<file path="src/rtl/dm_arb_pkg.sv">
// ----------------------------------------------------------------------------
// dm_arb_pkg
// Shared definitions for the data-memory port arbiter:
//   arb_state_t : FSM state encoding (IDLE / ACCESS / RESP)
//   WAIT_CNT_W  : width of the wait-state counter
//   clog2()     : index width helper (never returns less than 1)
// ----------------------------------------------------------------------------
package dm_arb_pkg;

    typedef enum logic [1:0] {
        IDLE   = 2'd0,
        ACCESS = 2'd1,
        RESP   = 2'd2
    } arb_state_t;

    localparam int WAIT_CNT_W = 4;

    // Minimum width 1 so that a channel index always has at least one bit.
    function automatic int clog2(input int n);
        int r;
        r = 0;
        while ((1 << r) < n) begin
            r = r + 1;
        end
        return (r < 1) ? 1 : r;
    endfunction

endpackage

</file>
<file path="src/rtl/rr_arb_pick.sv">
// ----------------------------------------------------------------------------
// rr_arb_pick
// Combinational round-robin picker. Scans the unmasked requests starting at
// ptr_i and wrapping modulo NCH; the first set request wins.
// Ports:
//   req_i      [NCH-1:0]  request vector
//   mask_i     [NCH-1:0]  channels excluded from this pick
//   ptr_i      [IW-1:0]   channel with highest priority (must be < NCH)
//   gnt_oh_o   [NCH-1:0]  one-hot winner (zero when nothing eligible)
//   gnt_idx_o  [IW-1:0]   binary winner index
//   valid_o               an eligible request exists
// ----------------------------------------------------------------------------
module rr_arb_pick
    import dm_arb_pkg::*;
#(
    parameter int NCH = 3,
    localparam int IW = clog2(NCH)
) (
    input  logic [NCH-1:0] req_i,
    input  logic [NCH-1:0] mask_i,
    input  logic [IW-1:0]  ptr_i,
    output logic [NCH-1:0] gnt_oh_o,
    output logic [IW-1:0]  gnt_idx_o,
    output logic           valid_o
);

    logic [NCH-1:0] eff_req;
    logic [IW-1:0]  cand_idx [NCH];

    assign eff_req = req_i & ~mask_i;

    // cand_idx[k] is the channel examined at scan offset k: (ptr + k) mod NCH.
    // ptr < NCH and k < NCH, so a single conditional subtract is enough.
    for (genvar gi = 0; gi < NCH; gi++) begin : g_cand
        logic [IW:0] sum;
        assign sum          = {1'b0, ptr_i} + (IW+1)'(gi);
        assign cand_idx[gi] = (sum >= (IW+1)'(NCH)) ? IW'(sum - (IW+1)'(NCH))
                                                     : sum[IW-1:0];
    end

    // Walk from the lowest priority offset up so the smallest offset
    // with a request is the one left standing.
    always_comb begin
        gnt_oh_o  = '0;
        gnt_idx_o = '0;
        valid_o   = 1'b0;
        for (int k = NCH - 1; k >= 0; k--) begin
            if (eff_req[cand_idx[k]]) begin
                gnt_oh_o              = '0;
                gnt_oh_o[cand_idx[k]] = 1'b1;
                gnt_idx_o             = cand_idx[k];
                valid_o               = 1'b1;
            end
        end
    end

endmodule

</file>
<file path="src/rtl/dm_port_arbiter.sv">
// ----------------------------------------------------------------------------
// dm_port_arbiter
// Round-robin arbiter sharing the single data-memory port between NCH
// requesters with WAIT_ST extra memory cycles per access.
// Ports:
//   clk, reset            clock (rising edge), asynchronous active-low reset
//   ch_req   [NCH]        level request per channel
//   ch_wrb   [NCH]        1=write, 0=read per channel
//   ch_add   [NCH*DMA]    packed addresses, channel i at [i*DMA_SIZE +: DMA_SIZE]
//   ch_wdt   [NCH*DMD]    packed write data, same packing
//   ch_gnt   [NCH]        one-hot pulse: request accepted, inputs latched
//   ch_done  [NCH]        one-hot pulse: access complete (arb_rdt valid next cycle for reads)
//   arb_rdt  [DMD]        registered read data, held until the next read completes
//   arb_busy              high in ACCESS and RESP
//   mem_cslt/mem_wrb/mem_add/mem_wdt  memory strobe, direction, address, write data
//   mem_rdt  [DMD]        memory read data, valid in the cycle after the last ACCESS cycle
// Grant and done are decoded from the current state so the grant lands in
// the arbitration cycle itself; this is what lets RESP hand the port
// straight to the next requester without an idle cycle.
// ----------------------------------------------------------------------------
module dm_port_arbiter
    import dm_arb_pkg::*;
#(
    parameter int NCH      = 3,
    parameter int DMA_SIZE = 16,
    parameter int DMD_SIZE = 16,
    parameter int WAIT_ST  = 1
) (
    input  logic                    clk,
    input  logic                    reset,
    input  logic [NCH-1:0]          ch_req,
    input  logic [NCH-1:0]          ch_wrb,
    input  logic [NCH*DMA_SIZE-1:0] ch_add,
    input  logic [NCH*DMD_SIZE-1:0] ch_wdt,
    output logic [NCH-1:0]          ch_gnt,
    output logic [NCH-1:0]          ch_done,
    output logic [DMD_SIZE-1:0]     arb_rdt,
    output logic                    arb_busy,
    output logic                    mem_cslt,
    output logic                    mem_wrb,
    output logic [DMA_SIZE-1:0]     mem_add,
    output logic [DMD_SIZE-1:0]     mem_wdt,
    input  logic [DMD_SIZE-1:0]     mem_rdt
);

    localparam int CH_W = clog2(NCH);

    arb_state_t              state_q;
    logic [CH_W-1:0]         rr_ptr_q;
    logic [WAIT_CNT_W-1:0]   wait_cnt_q;
    logic [CH_W-1:0]         lat_ch_q;
    logic                    lat_wrb_q;
    logic [DMA_SIZE-1:0]     lat_add_q;
    logic [DMD_SIZE-1:0]     lat_wdt_q;
    logic [DMD_SIZE-1:0]     arb_rdt_q;

    logic [DMA_SIZE-1:0]     add_arr [NCH];
    logic [DMD_SIZE-1:0]     wdt_arr [NCH];
    logic [NCH-1:0]          lat_oh;
    logic [NCH-1:0]          pick_mask;
    logic [NCH-1:0]          pick_oh;
    logic [CH_W-1:0]         pick_idx;
    logic                    pick_valid;
    logic                    arb_ok;
    logic [CH_W-1:0]         next_ptr;

    for (genvar gi = 0; gi < NCH; gi++) begin : g_chan
        assign add_arr[gi] = ch_add[gi*DMA_SIZE +: DMA_SIZE];
        assign wdt_arr[gi] = ch_wdt[gi*DMD_SIZE +: DMD_SIZE];
        assign lat_oh[gi]  = (lat_ch_q == CH_W'(gi));
    end

    // Arbitration happens in IDLE and RESP; in RESP the channel being
    // completed is masked so a requester that keeps req high goes last.
    assign arb_ok    = (state_q == IDLE) || (state_q == RESP);
    assign pick_mask = (state_q == RESP) ? lat_oh : '0;

    rr_arb_pick #(
        .NCH (NCH)
    ) u_pick (
        .req_i     (ch_req),
        .mask_i    (pick_mask),
        .ptr_i     (rr_ptr_q),
        .gnt_oh_o  (pick_oh),
        .gnt_idx_o (pick_idx),
        .valid_o   (pick_valid)
    );

    assign next_ptr = (pick_idx == CH_W'(NCH - 1)) ? '0 : pick_idx + 1'b1;

    always_ff @(posedge clk or negedge reset) begin
        if (!reset) begin
            state_q    <= IDLE;
            rr_ptr_q   <= '0;
            wait_cnt_q <= '0;
            lat_ch_q   <= '0;
            lat_wrb_q  <= 1'b0;
            lat_add_q  <= '0;
            lat_wdt_q  <= '0;
            arb_rdt_q  <= '0;
        end else begin
            case (state_q)
                IDLE, RESP: begin
                    if ((state_q == RESP) && !lat_wrb_q) begin
                        arb_rdt_q <= mem_rdt;
                    end
                    if (pick_valid) begin
                        lat_ch_q   <= pick_idx;
                        lat_wrb_q  <= ch_wrb[pick_idx];
                        lat_add_q  <= add_arr[pick_idx];
                        lat_wdt_q  <= wdt_arr[pick_idx];
                        rr_ptr_q   <= next_ptr;
                        wait_cnt_q <= WAIT_CNT_W'(WAIT_ST);
                        state_q    <= ACCESS;
                    end else begin
                        state_q    <= IDLE;
                    end
                end
                ACCESS: begin
                    if (wait_cnt_q != '0) begin
                        wait_cnt_q <= wait_cnt_q - 1'b1;
                    end else begin
                        state_q    <= RESP;
                    end
                end
                default: begin
                    state_q <= IDLE;
                end
            endcase
        end
    end

    // reset gates the grant so nothing is offered while the port is held in reset.
    assign ch_gnt   = (arb_ok && pick_valid && reset) ? pick_oh : '0;
    assign ch_done  = (state_q == RESP) ? lat_oh : '0;
    assign arb_rdt  = arb_rdt_q;
    assign arb_busy = (state_q == ACCESS) || (state_q == RESP);

    // Memory side is driven only while the strobe is active.
    assign mem_cslt = (state_q == ACCESS);
    assign mem_wrb  = mem_cslt & lat_wrb_q;
    assign mem_add  = mem_cslt ? lat_add_q : '0;
    assign mem_wdt  = mem_cslt ? lat_wdt_q : '0;

endmodule

</file>
<file path="config.mk">
export PLATFORM = ihp-sg13g2
export DESIGN_NAME = dm_port_arbiter
export DESIGN_NICKNAME = d
export VERILOG_FILES = /design/src/rtl/dm_arb_pkg.sv /design/src/rtl/rr_arb_pick.sv /design/src/rtl/dm_port_arbiter.sv
export SDC_FILE = /design/constraint.sdc
export NUM_CORES = 1
export LEC_CHECK = 0
export BUFFER_PORTS_ARGS = -buffer_cell sg13g2_buf_2
export CAP_MARGIN = 10
export CORE_UTILIZATION = 49
export DETAILED_ROUTE_END_ITERATION = 8
export PLACE_DENSITY_LB_ADDON = 0.3
export SYNTH_ARGS = -nofsm -noshare
export SYNTH_HDL_FRONTEND = slang
export SYNTH_SLANG_ARGS = --single-unit
</file>
<file path="constraint.sdc">
create_clock -name clk -period 1.8 [get_ports clk]
set_clock_uncertainty 0.05 [all_clocks]
set_input_delay 0.36 -clock clk [delete_from_list [all_inputs] [get_ports clk]]
set_output_delay 0.36 -clock clk [all_outputs]
set_load 0.02 [all_outputs]
</file>
==> results of run 1 <==
==> kinds of logic after synthesis <==
kind of cell | after synthesis
flip-flops | 58
XOR/XNOR | 1
buffers and inverters | 39
multiplexers | 16
AND/OR/NAND/NOR | 207
AO/OA/AOI/OAI | 59
==> state kept, by name, summed over array words and instances, names as in the netlist <==
register,flops
arb_rdt,16
lat_ch_q,1
wait_cnt_q,4
lat_wrb_q,1
rr_ptr_q,2
lat_wdt_q,16
lat_add_q,16
state_q,2
==> through the flow <==
| stage | power [uW] | hold slack, ns | cell area [um^2] |
|---|---|---|---|
| 2_1_floorplan | 5040 | 0.215 | 6200 |
| 3_3_place_gp | 5710 | 0.234 | 7860 |
| 3_5_place_dp | 5790 | 0.242 | 7870 |
| 4_1_cts | 6910 | 0.168 | 8340 |
| 5_1_grt | 7300 | 0.162 | 8390 |
| 6_report | 6890 | 0.182 | 8390 |
==> final timing paths <==
| kind | start | endpoint | depth (start not counted) | slack [ns] |
|---|---|---|---|---|
| max reg2reg | state_q[1] | lat_add_q[3] | 9 | 0.13 |
| min in group asynchronous | reset | lat_wdt_q[11] | 1 | 0.24 |
| min reg2reg | wait_cnt_q[3] | state_q[1] | 1 | 0.25 |
| min | mem_rdt[9] | arb_rdt[9] | 2 | 0.18 |
| max in group asynchronous | reset | arb_rdt[9] | 4 | 0.77 |
| max | rr_ptr_q[1] | ch_gnt[1] | 8 | 0.02 |
==> layer usage <==
layer / track usage [%] / vias to the layer above / share of wire (%)
Metal4: 0.0426 / 4 / 2.1
Metal1: - / 1836 / -
Metal5: 0 / - / 0.075
Metal3: 15.6 / 74 / 45
Metal2: 24.9 / 1550 / 53
==> cell usage in the layout (no fill, tap or decap), types with 7 or more instances in the layout <==
master / count
buf_8: 24
buf_1: 42
inv_1: 15
o21ai_1: 9
nor3_1: 38
buf_2: 188
nand2b_1: 7
dfrbpq_1: 55
nor4_1: 33
mux2_1: 16
nor2_1: 70
a21o_1: 36
and2_1: 34
==> repair_timing <==
item	CTS	global route
setup endpoints to repair	3	37
gates resized for setup	6	8
setup buffers	3	2
pin swaps	3	5
==> where the power goes <==
part / switching (uW) / internal (uW)
sequential: 220 / 2640
combinational: 1550 / 1430
clock: 370 / 677
==> cell type report <==
class / instances / area share [%]
clock buffers: 17 / 4.67
clock inverters: 6 / 0.389
inverters: 10 / 0.670
multi-input cells: 283 / 34.0
flip-flops and latches: 58 / 33.9
repair buffers: 239 / 26.4
==> qor.yml, run 1 <==
placed_design:
  gp_congestion: 0.579
  post-place-ws_ns: 0.00404
  port_buffers: 176
  dp_hpwl_um: 13000
  placed_cells: 585
grt:
  track_usage_pct: 9.85
  grt_pass1_wl_um: 24000
  grt_max_degree: 17
  antenna_found_initial: 0
  grt_pass1_vias: 3584
  gr-total-overflow: 0
sta:
  worstMarginPinSlew_ns: 0.271
  drv_fanout: 1
  finalSetupViolations: 0
  fin_setup_tns_ns: 0
  hold_violations: 0
  slew_headroom_pct: 89.2
  setup_slack_ns: 0.0222
  rsz0062_at_grt: "yes"
  fmax_mhz: 563
  slew_viol_final: 0
  finalCritPeriodShare_pct: 98.8
  post-route-min-period_ns: 1.78
routing:
  wl_per_cell_um: 26.0
  vias: 3464
  drc: 0
  wl_metal2_um: 8510
  antenna_left: 0
  routed-wl-metal3_um: 7100
  dr_wl_metal4_um: 330
  drt_wl_total_um: 15900
  drt_iter0_drc: 275
  firstDrtPassIters: 4
  post_drt_via_cell_ratio: 5.65
synthesis:
  yosys_warnings: 1
  synth_commonest_cells: "nor2_1, dfrbpq_1, nor3_1, a21o_1, and2_1"
  seq_area_frac_synth_pct: 45.9
  syn_inst: 380
  synth_ff_type: "dfrbpq_1"
  synthXorXnorAreaFrac_pct: 0.234
  synth_top_area_cell: "dfrbpq_1"
  yosys-mux-area-fraction_pct: 4.69
  synthesis.nets: 500
  syn_area_mm2: 0.00620
  synthTopCellsByArea: "dfrbpq_1, nor2_1, a21o_1"
  ys_types: 30
  syn_area_per_cell_um2: 16.3
  netlist.area_leader.share_pct: 45.9
  synth_comb_area_leader: "simple AND/OR/NAND/NOR gates"
  ys_ff_latch: 58
  yosys.area_share.simple_pct: 29.4
  synth_most_common_cell: "nor2_1"
  synth_compound_gate_area_share_pct: 11.3
floorplanning:
  die_h_um: 147
  die_x_um: 147
  die_area_mm2: 0.0217
  tapCellCount: 0
  row_count: 29
  pin_count: 177
  start_util_pct: 50.5
  coreArea_mm2: 0.0123
layout:
  fillCellCount: 621
  syn_to_final_growth_pct: 35.4
  multi_input_area_mm2: 0.00285
  final_net_count: 729
  seq_area_mm2: 0.00285
  finish.utilization_pct: 68.4
  diodes: 0
  final_cells: 613
  drive_gt1_share_pct: 37.4
worst_setup_path:
  arrival_ns: 1.37
  cpLargestDelayFamily: "simple AND/OR/NAND/NOR gates"
  critPathSlowestCell: "dfrbpq_2"
  start_kind: "flop"
  max_stage_delay_ns: 0.22
  path_max_fanout: 6
  worstPathRequired_ns: 1.39
  worstSetupPathType: "flop to primary output"
  critPathBufInv: 2
  worst_setup_path_end_kind: "primary output"
  path_cells: "buf_8, nand2_2, a221oi_1, or4_1, a22oi_1, or2_2, nor2_1, buf_2"
flow_run:
  drv_cap: 0
cts:
  ctsHtreeMaxLevel: 4
  cts_buffers: 17
  clk_pin_slew_ns: 0.03
  postCtsHoldBufs: 0
  cts_tree: "built"
  clock-sinks: 58
  clock_path_buffers: 2
  clk_latency_ns: 0.32
  cts_root_buffer: "buf_4"
run_status:
  violations: "max-fanout violations"
  status: "finished, violations left"
pwr:
  p_leak_uw: 0.301
  worst_ir_drop_vdd_v: 0.00956
  powerDensity_mw_per_mm2: 821
worst_hold_path:
  hold_class: "primary input to flop"
No activity file was read; power rests on OpenSTA's default activity.
==> run 2: changes to the inputs <==
Settings changed: REMOVE_ABC_BUFFERS set to 1.
Clock period 1.8 ns to 1.7 ns, I/O delays scaled along.
==> run 2 against run 1 <==
  * The run ends with max-fanout violations, negative setup slack unresolved
  * Power increased by 11%
  * Sequential share of layout area down 1.3 points
  * Die area unchanged
  * Clock-buffer cell count stayed put
  * Clock power rose by 7%
  * Final area up 4.0%
  * Worst hold slack got worse by 0.019 ns
  * Non-clock buffer count grew 23
  * Largest cell class unchanged
  * Flip-flop and latch count unchanged
  * Critical path depth unchanged
  * Via count rose by 4.0%
==> qor.yml, run 2 (synthesized netlist as in run 1, its figures left out) <==
run_status:
  status: "finished, violations left"
  violations: "max-fanout violations, negative setup slack"
layout:
  fillCellCount: 611  # -1.6%
  final_cells: 636  # +3.8%
  mostFrequentLayoutCells: "buf_2, nor2_1, dfrbpq_1"
  drive_gt1_share_pct: 39.9  # +2.6 points
  final_common_cell: "buf_2"
  syn_to_final_growth_pct: 40.9
  diodes: 0  # unchanged
  final_net_count: 752  # +3.2%
floorplanning:
  die_area_mm2: 0.0217  # unchanged
  tapCellCount: 0  # unchanged
  row_count: 29  # unchanged
  pin_count: 177  # unchanged
  die_h_um: 147  # unchanged
  coreArea_mm2: 0.0123  # unchanged
  die_x_um: 147  # unchanged
  start_util_pct: 50.5  # unchanged
cts:
  postCtsHoldBufs: 0  # unchanged
  cts_buffers: 17  # unchanged
  cts_root_buffer: "buf_4"
  clock_path_buffers: 2  # unchanged
  clk_pin_slew_ns: 0.03  # about the same
  clock-sinks: 58  # unchanged
  cts_tree: "built"
  clk_latency_ns: 0.32  # about the same
  ctsHtreeMaxLevel: 4  # unchanged
placed_design:
  port_buffers: 176  # unchanged
  placed_cells: 598  # +2.2%
  gp_congestion: 0.593  # +2.5%
  dp_hpwl_um: 13400  # +3.3%
worst_hold_path:
  hold_class: "primary input to flop"
grt:
  use_metal4_pct: 0.106  # +0.064 points
  use_metal2_pct: 24.3  # -0.60 points
  grt.busiest_layer: "Metal2"
  grt_pass1_wl_um: 25000  # +4.0%
  grt_max_degree: 17  # unchanged
  track_usage_pct: 10.2  # +0.40 points
  use_metal3_pct: 17.4  # +1.8 points
  grt_pass1_vias: 3841  # +7.2%
  antenna_found_initial: 0  # unchanged
  gr-total-overflow: 0  # unchanged
worst_setup_path:
  path_cells: "buf_8, nand2_2, a221oi_1, or4_1, a22oi_1, or2_2, nor3_2, buf_2"
  cpLargestDelayFamily: "simple AND/OR/NAND/NOR gates"
  worstSetupPathType: "flop to primary output"
  critPathSlowestCell: "dfrbpq_2"
  path_max_fanout: 7  # +1
  worst_setup_path_end_kind: "primary output"
  worstPathRequired_ns: 1.31  # -0.08 ns
  start_kind: "flop"
  max_stage_delay_ns: 0.23  # about the same
  critPathBufInv: 2  # unchanged
  arrival_ns: 1.45  # +0.08 ns
flow_run:
  drv_cap: 0  # unchanged
pwr:
  p_total_uw: 7630  # +11%
  powerDensity_mw_per_mm2: 874  # +6.4%
  p_leak_uw: 0.281  # -6.8%
  worst_ir_drop_vdd_v: 0.0112  # +17%
sta:
  slew_viol_final: 0  # unchanged
  rsz0062_at_grt: "yes"
  finalCritPeriodShare_pct: 108
  post-route-min-period_ns: 1.84
  hold_violations: 0  # unchanged
  drv_fanout: 1  # unchanged
  finalSetupViolations: 4  # +4
  fmax_mhz: 542
  worstMarginPinSlew_ns: 0.237  # -0.0332 ns
  setup_slack_ns: -0.143  # -0.166 ns
  slew_headroom_pct: 90.5  # +1.3 points
routing:
  drt_wl_total_um: 16800  # +5.5%
  drc: 0  # unchanged
  firstDrtPassIters: 4  # unchanged
  vias: 3603  # +4.0%
  drt_iter0_drc: 217  # -21%
  antenna_left: 0  # unchanged
  post_drt_via_cell_ratio: 5.67  # +0.25%
  wl_per_cell_um: 26.5  # +1.7%
run 2: cell types whose count changed in the layout (fill, tap and decap cells not counted):
cell	previous run	this run
nor4_1	33	19
nor4_2	0	14
buf_1	42	52
buf_2	188	197
buf_4	2	8
buf_8	24	22
nor2_1	70	71
nor2_2	2	1
nor2b_1	2	3
nor2b_2	3	2
run 2: routing by layer:
layer | vias to the layer above | wire length, um
Metal5 | - | 0
Metal4 | 0 | 605
Metal3 | 114 | 7890
Metal2 | 1609 | 8330
Metal1 | 1880 | -
run 2: through the flow:
step	util, %	setup slack, ns	hold slack (ns)	area, um^2	setup TNS (ns)
finish	71.2	-0.143	0.163	8730	-0.373
global route	71.2	-0.244	0.140	8730	-3.83
CTS	68.9	-0.136	0.157	8450	-1.82
detailed placement	64.9	-0.0439	0.244	7950	-0.0931
global placement	64.8	0.0203	0.236	7940	0
floorplan	-	-1.19	0.215	5720	-40.86
run 2: cell type report:
type	count	area, um^2	area share (%)
clock buffers	17	392	4.49
clock inverters	6	32.7	0.374
inverters	10	56.2	0.644
multi-input cells	283	2990	34.3
flip-flops and latches	58	2850	32.6
repair buffers	262	2410	27.6
run 2: what timing repair did:
item / in CTS / in global routing
setup endpoints to repair: 24 / 65
gates resized for setup: 4 / 35
setup buffers: 8 / 8
pin swaps: 4 / 7
run 2: report_power, final:
group / switching (uW) / internal [uW] / total [uW]
clock: 399 / 717 / 1120
combinational: 1780 / 1700 / 3480
sequential: 234 / 2790 / 3030
total: 2410 / 5210 / 7630
run 2: worst paths after layout:
check	startpoint	to	slack [ns]	cells after the start
max	rr_ptr_q[1]	ch_gnt[0]	-0.14	8
min	mem_rdt[5]	arb_rdt[5]	0.16	2
max reg2reg	rr_ptr_q[1]	lat_wdt_q[1]	0.06	13
min reg2reg	wait_cnt_q[3]	state_q[1]	0.25	1
max in group asynchronous	reset	lat_add_q[3]	0.72	4
min in group asynchronous	reset	wait_cnt_q[0]	0.36	2
==> run 3: changes to the inputs <==
Settings changed: ABC_AREA set to 1, CORE_UTILIZATION 49 to 50.
==> run 3 against run 2 <==
  * The flow still finishes with violations (max-fanout violations, negative setup slack)
  * First-iteration DRC count up 9.2%
  * Power up 4.7%
  * Worst hold slack worse by 0.0036 ns
  * Global-route usage rose by 0.57 points
  * Utilization down 0.72 points
  * Critical path type unchanged
==> qor.yml, run 3 <==
worst_setup_path:
  startpoint: "state_q[0]"
  worst_setup_path_end_kind: "primary output"
  r2r_cells: 13  # unchanged
  ff2ff_setup_slack_ns: 0.10  # +0.04 ns
  worstSetupPathType: "flop to primary output"
  timing.rr.start: "state_q[0]"
  critPathCapture: "ch_done[1]"
  arrival_ns: 1.49  # +0.04 ns
  start_kind: "flop"
  worstPathRequired_ns: 1.31  # about the same
  path_max_fanout: 4  # -3
  r2r_end: "lat_wdt_q[3]"
pwr:
  clkPwrFrac_pct: 14.0  # -0.6 points
  p_total_uw: 7990  # +4.7%
  switchingPower_uw: 2870  # +19%
  powerDensity_mw_per_mm2: 853  # -2.4%
  combPwrFrac_pct: 47.8  # +2.1 points
  p_leak_uw: 0.305  # +8.7%
  internal_power_uw: 5120  # -1.8%
  sequentialPowerShare_pct: 38.2  # -1.5 points
  worst_ir_drop_vdd_v: 0.00832  # -26%
  switching_share_pct: 35.9  # +4.2 points
synthesis:
  netlist.area_leader.share_pct: 41.0  # -4.9 points
  synth_most_common_cell: "nand2_1"
  synthTopCellsByArea: "dfrbpq_1, nand2_1, nor2_1"
  synth_commonest_cells: "nand2_1, dfrbpq_1, inv_1, nor2_1"
  syn_area_per_cell_um2: 13.1  # -20%
  seq_area_frac_synth_pct: 41.0  # -4.9 points
  synth_ff_type: "dfrbpq_1"
  syn_inst: 529  # +39%
  ys_types: 24  # -20%
  ys_ff_latch: 58  # unchanged
  syn_area_mm2: 0.00693  # +12%
  synth_top_area_cell: "dfrbpq_1"
  yosys_warnings: 1  # unchanged
layout:
  syn_to_final_growth_pct: 35.1
  fillCellCount: 692  # +13%
  final_net_count: 899  # +20%
  finish.utilization_pct: 70.5  # -0.72 points
  diodes: 0  # unchanged
  final_common_cell: "buf_2"
  mostFrequentLayoutCells: "buf_2, nand2_1, buf_1"
  drive_gt1_share_pct: 34.1  # -5.8 points
  fin_area_mm2: 0.00936  # +7.2%
routing:
  post_drt_via_cell_ratio: 5.31  # -6.3%
  antenna_left: 0  # unchanged
  vias: 4156  # +15%
  drt_wl_total_um: 18800  # +12%
  drc: 0  # unchanged
  wl_per_cell_um: 24.0  # -9.4%
  drt_iter0_drc: 237  # +9.2%
  firstDrtPassIters: 5  # +1
cts:
  clock-sinks: 58  # unchanged
  clk_latency_ns: 0.33  # about the same
  cts_tree: "built"
  cts_buffers: 17  # unchanged
  postCtsHoldBufs: 0  # unchanged
  ctsHtreeMaxLevel: 4  # unchanged
  clk_pin_slew_ns: 0.03  # about the same
  clock_path_buffers: 2  # unchanged
  cts_root_buffer: "buf_4"
floorplanning:
  tapCellCount: 0  # unchanged
  start_util_pct: 52.2  # +1.6 points
  coreArea_mm2: 0.0133  # +8.3%
  die_x_um: 153  # +3.6%
  pin_count: 177  # unchanged
  die_area_mm2: 0.0233  # +7.3%
  row_count: 30  # +3.4%
  die_h_um: 153  # +3.6%
grt:
  track_usage_pct: 10.8  # +0.57 points
  gr-total-overflow: 0  # unchanged
  grt_pass1_vias: 4332  # +13%
  grt_pass1_wl_um: 28400  # +14%
  grt_max_degree: 17  # unchanged
  antenna_found_initial: 0  # unchanged
placed_design:
  gp_congestion: 0.593  # about the same
  dp_hpwl_um: 14800  # +10%
  placed_area_mm2: 0.00858  # +8.0%
  port_buffers: 176  # unchanged
sta:
  fmax_mhz: 532  # -1.9%
  slew_headroom_pct: 88.4  # -2.1 points
  setup_slack_ns: -0.179  # -0.0357 ns
  finalSetupViolations: 4  # unchanged
  drv_fanout: 1  # unchanged
  slew_viol_final: 0  # unchanged
  hold_violations: 0  # unchanged
  worstMarginPinSlew_ns: 0.291  # +0.0531 ns
  whs_ns: 0.159  # -0.00356 ns
  post-route-min-period_ns: 1.88  # +0.0357 ns
  rsz0062_at_grt: "yes"
  finalCritPeriodShare_pct: 111  # +2.1 points
run_status:
  violations: "max-fanout violations, negative setup slack"
  status: "finished, violations left"
worst_hold_path:
  hold_class: "primary input to flop"
flow_run:
  drv_cap: 0  # unchanged
==> run 3: cell count changes after synthesis, sizes merged, moves of 18 or more <==
cell,delta
a21oi,+31
and2,-34
nand2b,+28
a21o,-36
nor3,-36
nor2b,+27
nor4,-33
inv,+44
nand2,+150
nand3,+32
nor2,-18
==> run 3: layer usage <==
metal   vias up  track usage, %  routed length (um)
Metal4        2          0.0981                 726
Metal2     1841            26.1                9180
Metal3      131            18.0                8860
Metal5        -               0                   2
Metal1     2182               -                   -
==> run 3: through the flow <==
step / std cells / worst slack, ns / setup TNS, ns
after floorplan: 495 / -0.897 / -29.15
after global placement: 731 / 0.0804 / 0
after detailed placement: 731 / -0.00288 / -0.00288
after CTS: 772 / -0.108 / -0.295
after global routing: 783 / -0.257 / -1.40
final: 783 / -0.179 / -0.555
==> run 3: power by group through the flow <==
stage | registers (uW) | logic (uW) | clock network [uW]
floorplan | 3100 | 2130 | 0
global placement | 3030 | 3440 | 0
detailed placement | 3050 | 3540 | 0
CTS | 3040 | 3690 | 1130
global route | 3100 | 4240 | 1200
finish | 3050 | 3810 | 1120
==> run 3: repair_timing <==
| item | 4_1_cts | 5_1_grt |
|---|---|---|
| setup endpoints to repair | 38 | 62 |
| resized for setup | 18 | 22 |
| hold endpoints to repair | 0 | 0 |
| pin swaps | 8 | 10 |
| setup buffers | 18 | 12 |
==> run 3: cell type report <==
type,instances,area (um^2),share of cell area [%]
clock inverters,6,32.7,0.349
flip-flops and latches,58,2850,30.5
clock buffers,17,392,4.19
multi-input cells,383,3450,36.9
inverters,54,328,3.51
repair buffers,265,2300,24.6
==> run 3: critical path, stage by stage (launching register included) <==
cell      delay [ns]
dfrbpq_2        0.21
inv_8           0.03
nand2_2         0.10
nor2_2          0.12
buf_1           0.10
buf_1           0.07
buf_1           0.07
buf_1           0.07
buf_1           0.07
buf_1           0.07
buf_1           0.06
nand2_1         0.06
inv_1           0.04
buf_2           0.09
==> run 3: cell families (layout without fill, tap and decap cells) <==
logic type	after synthesis	after routing	synth area share, %
AOI/OAI and AO/OA	48	48	6.39
muxes	16	16	4.19
buffers and inverters	88	342	10.1
and+or+nand+nor	319	319	38.4
DFF	58	58	41.0
==> run 3: worst min path at each step <==
stage                        from             to  depth (start not counted)
floorplan           wait_cnt_q[3]  wait_cnt_q[3]                          2
global placement    wait_cnt_q[3]  wait_cnt_q[3]                          2
detailed placement  wait_cnt_q[3]  wait_cnt_q[3]                          2
CTS                    mem_rdt[2]     arb_rdt[2]                          2
global route           mem_rdt[4]     arb_rdt[4]                          2
finish                 mem_rdt[1]     arb_rdt[1]                          2
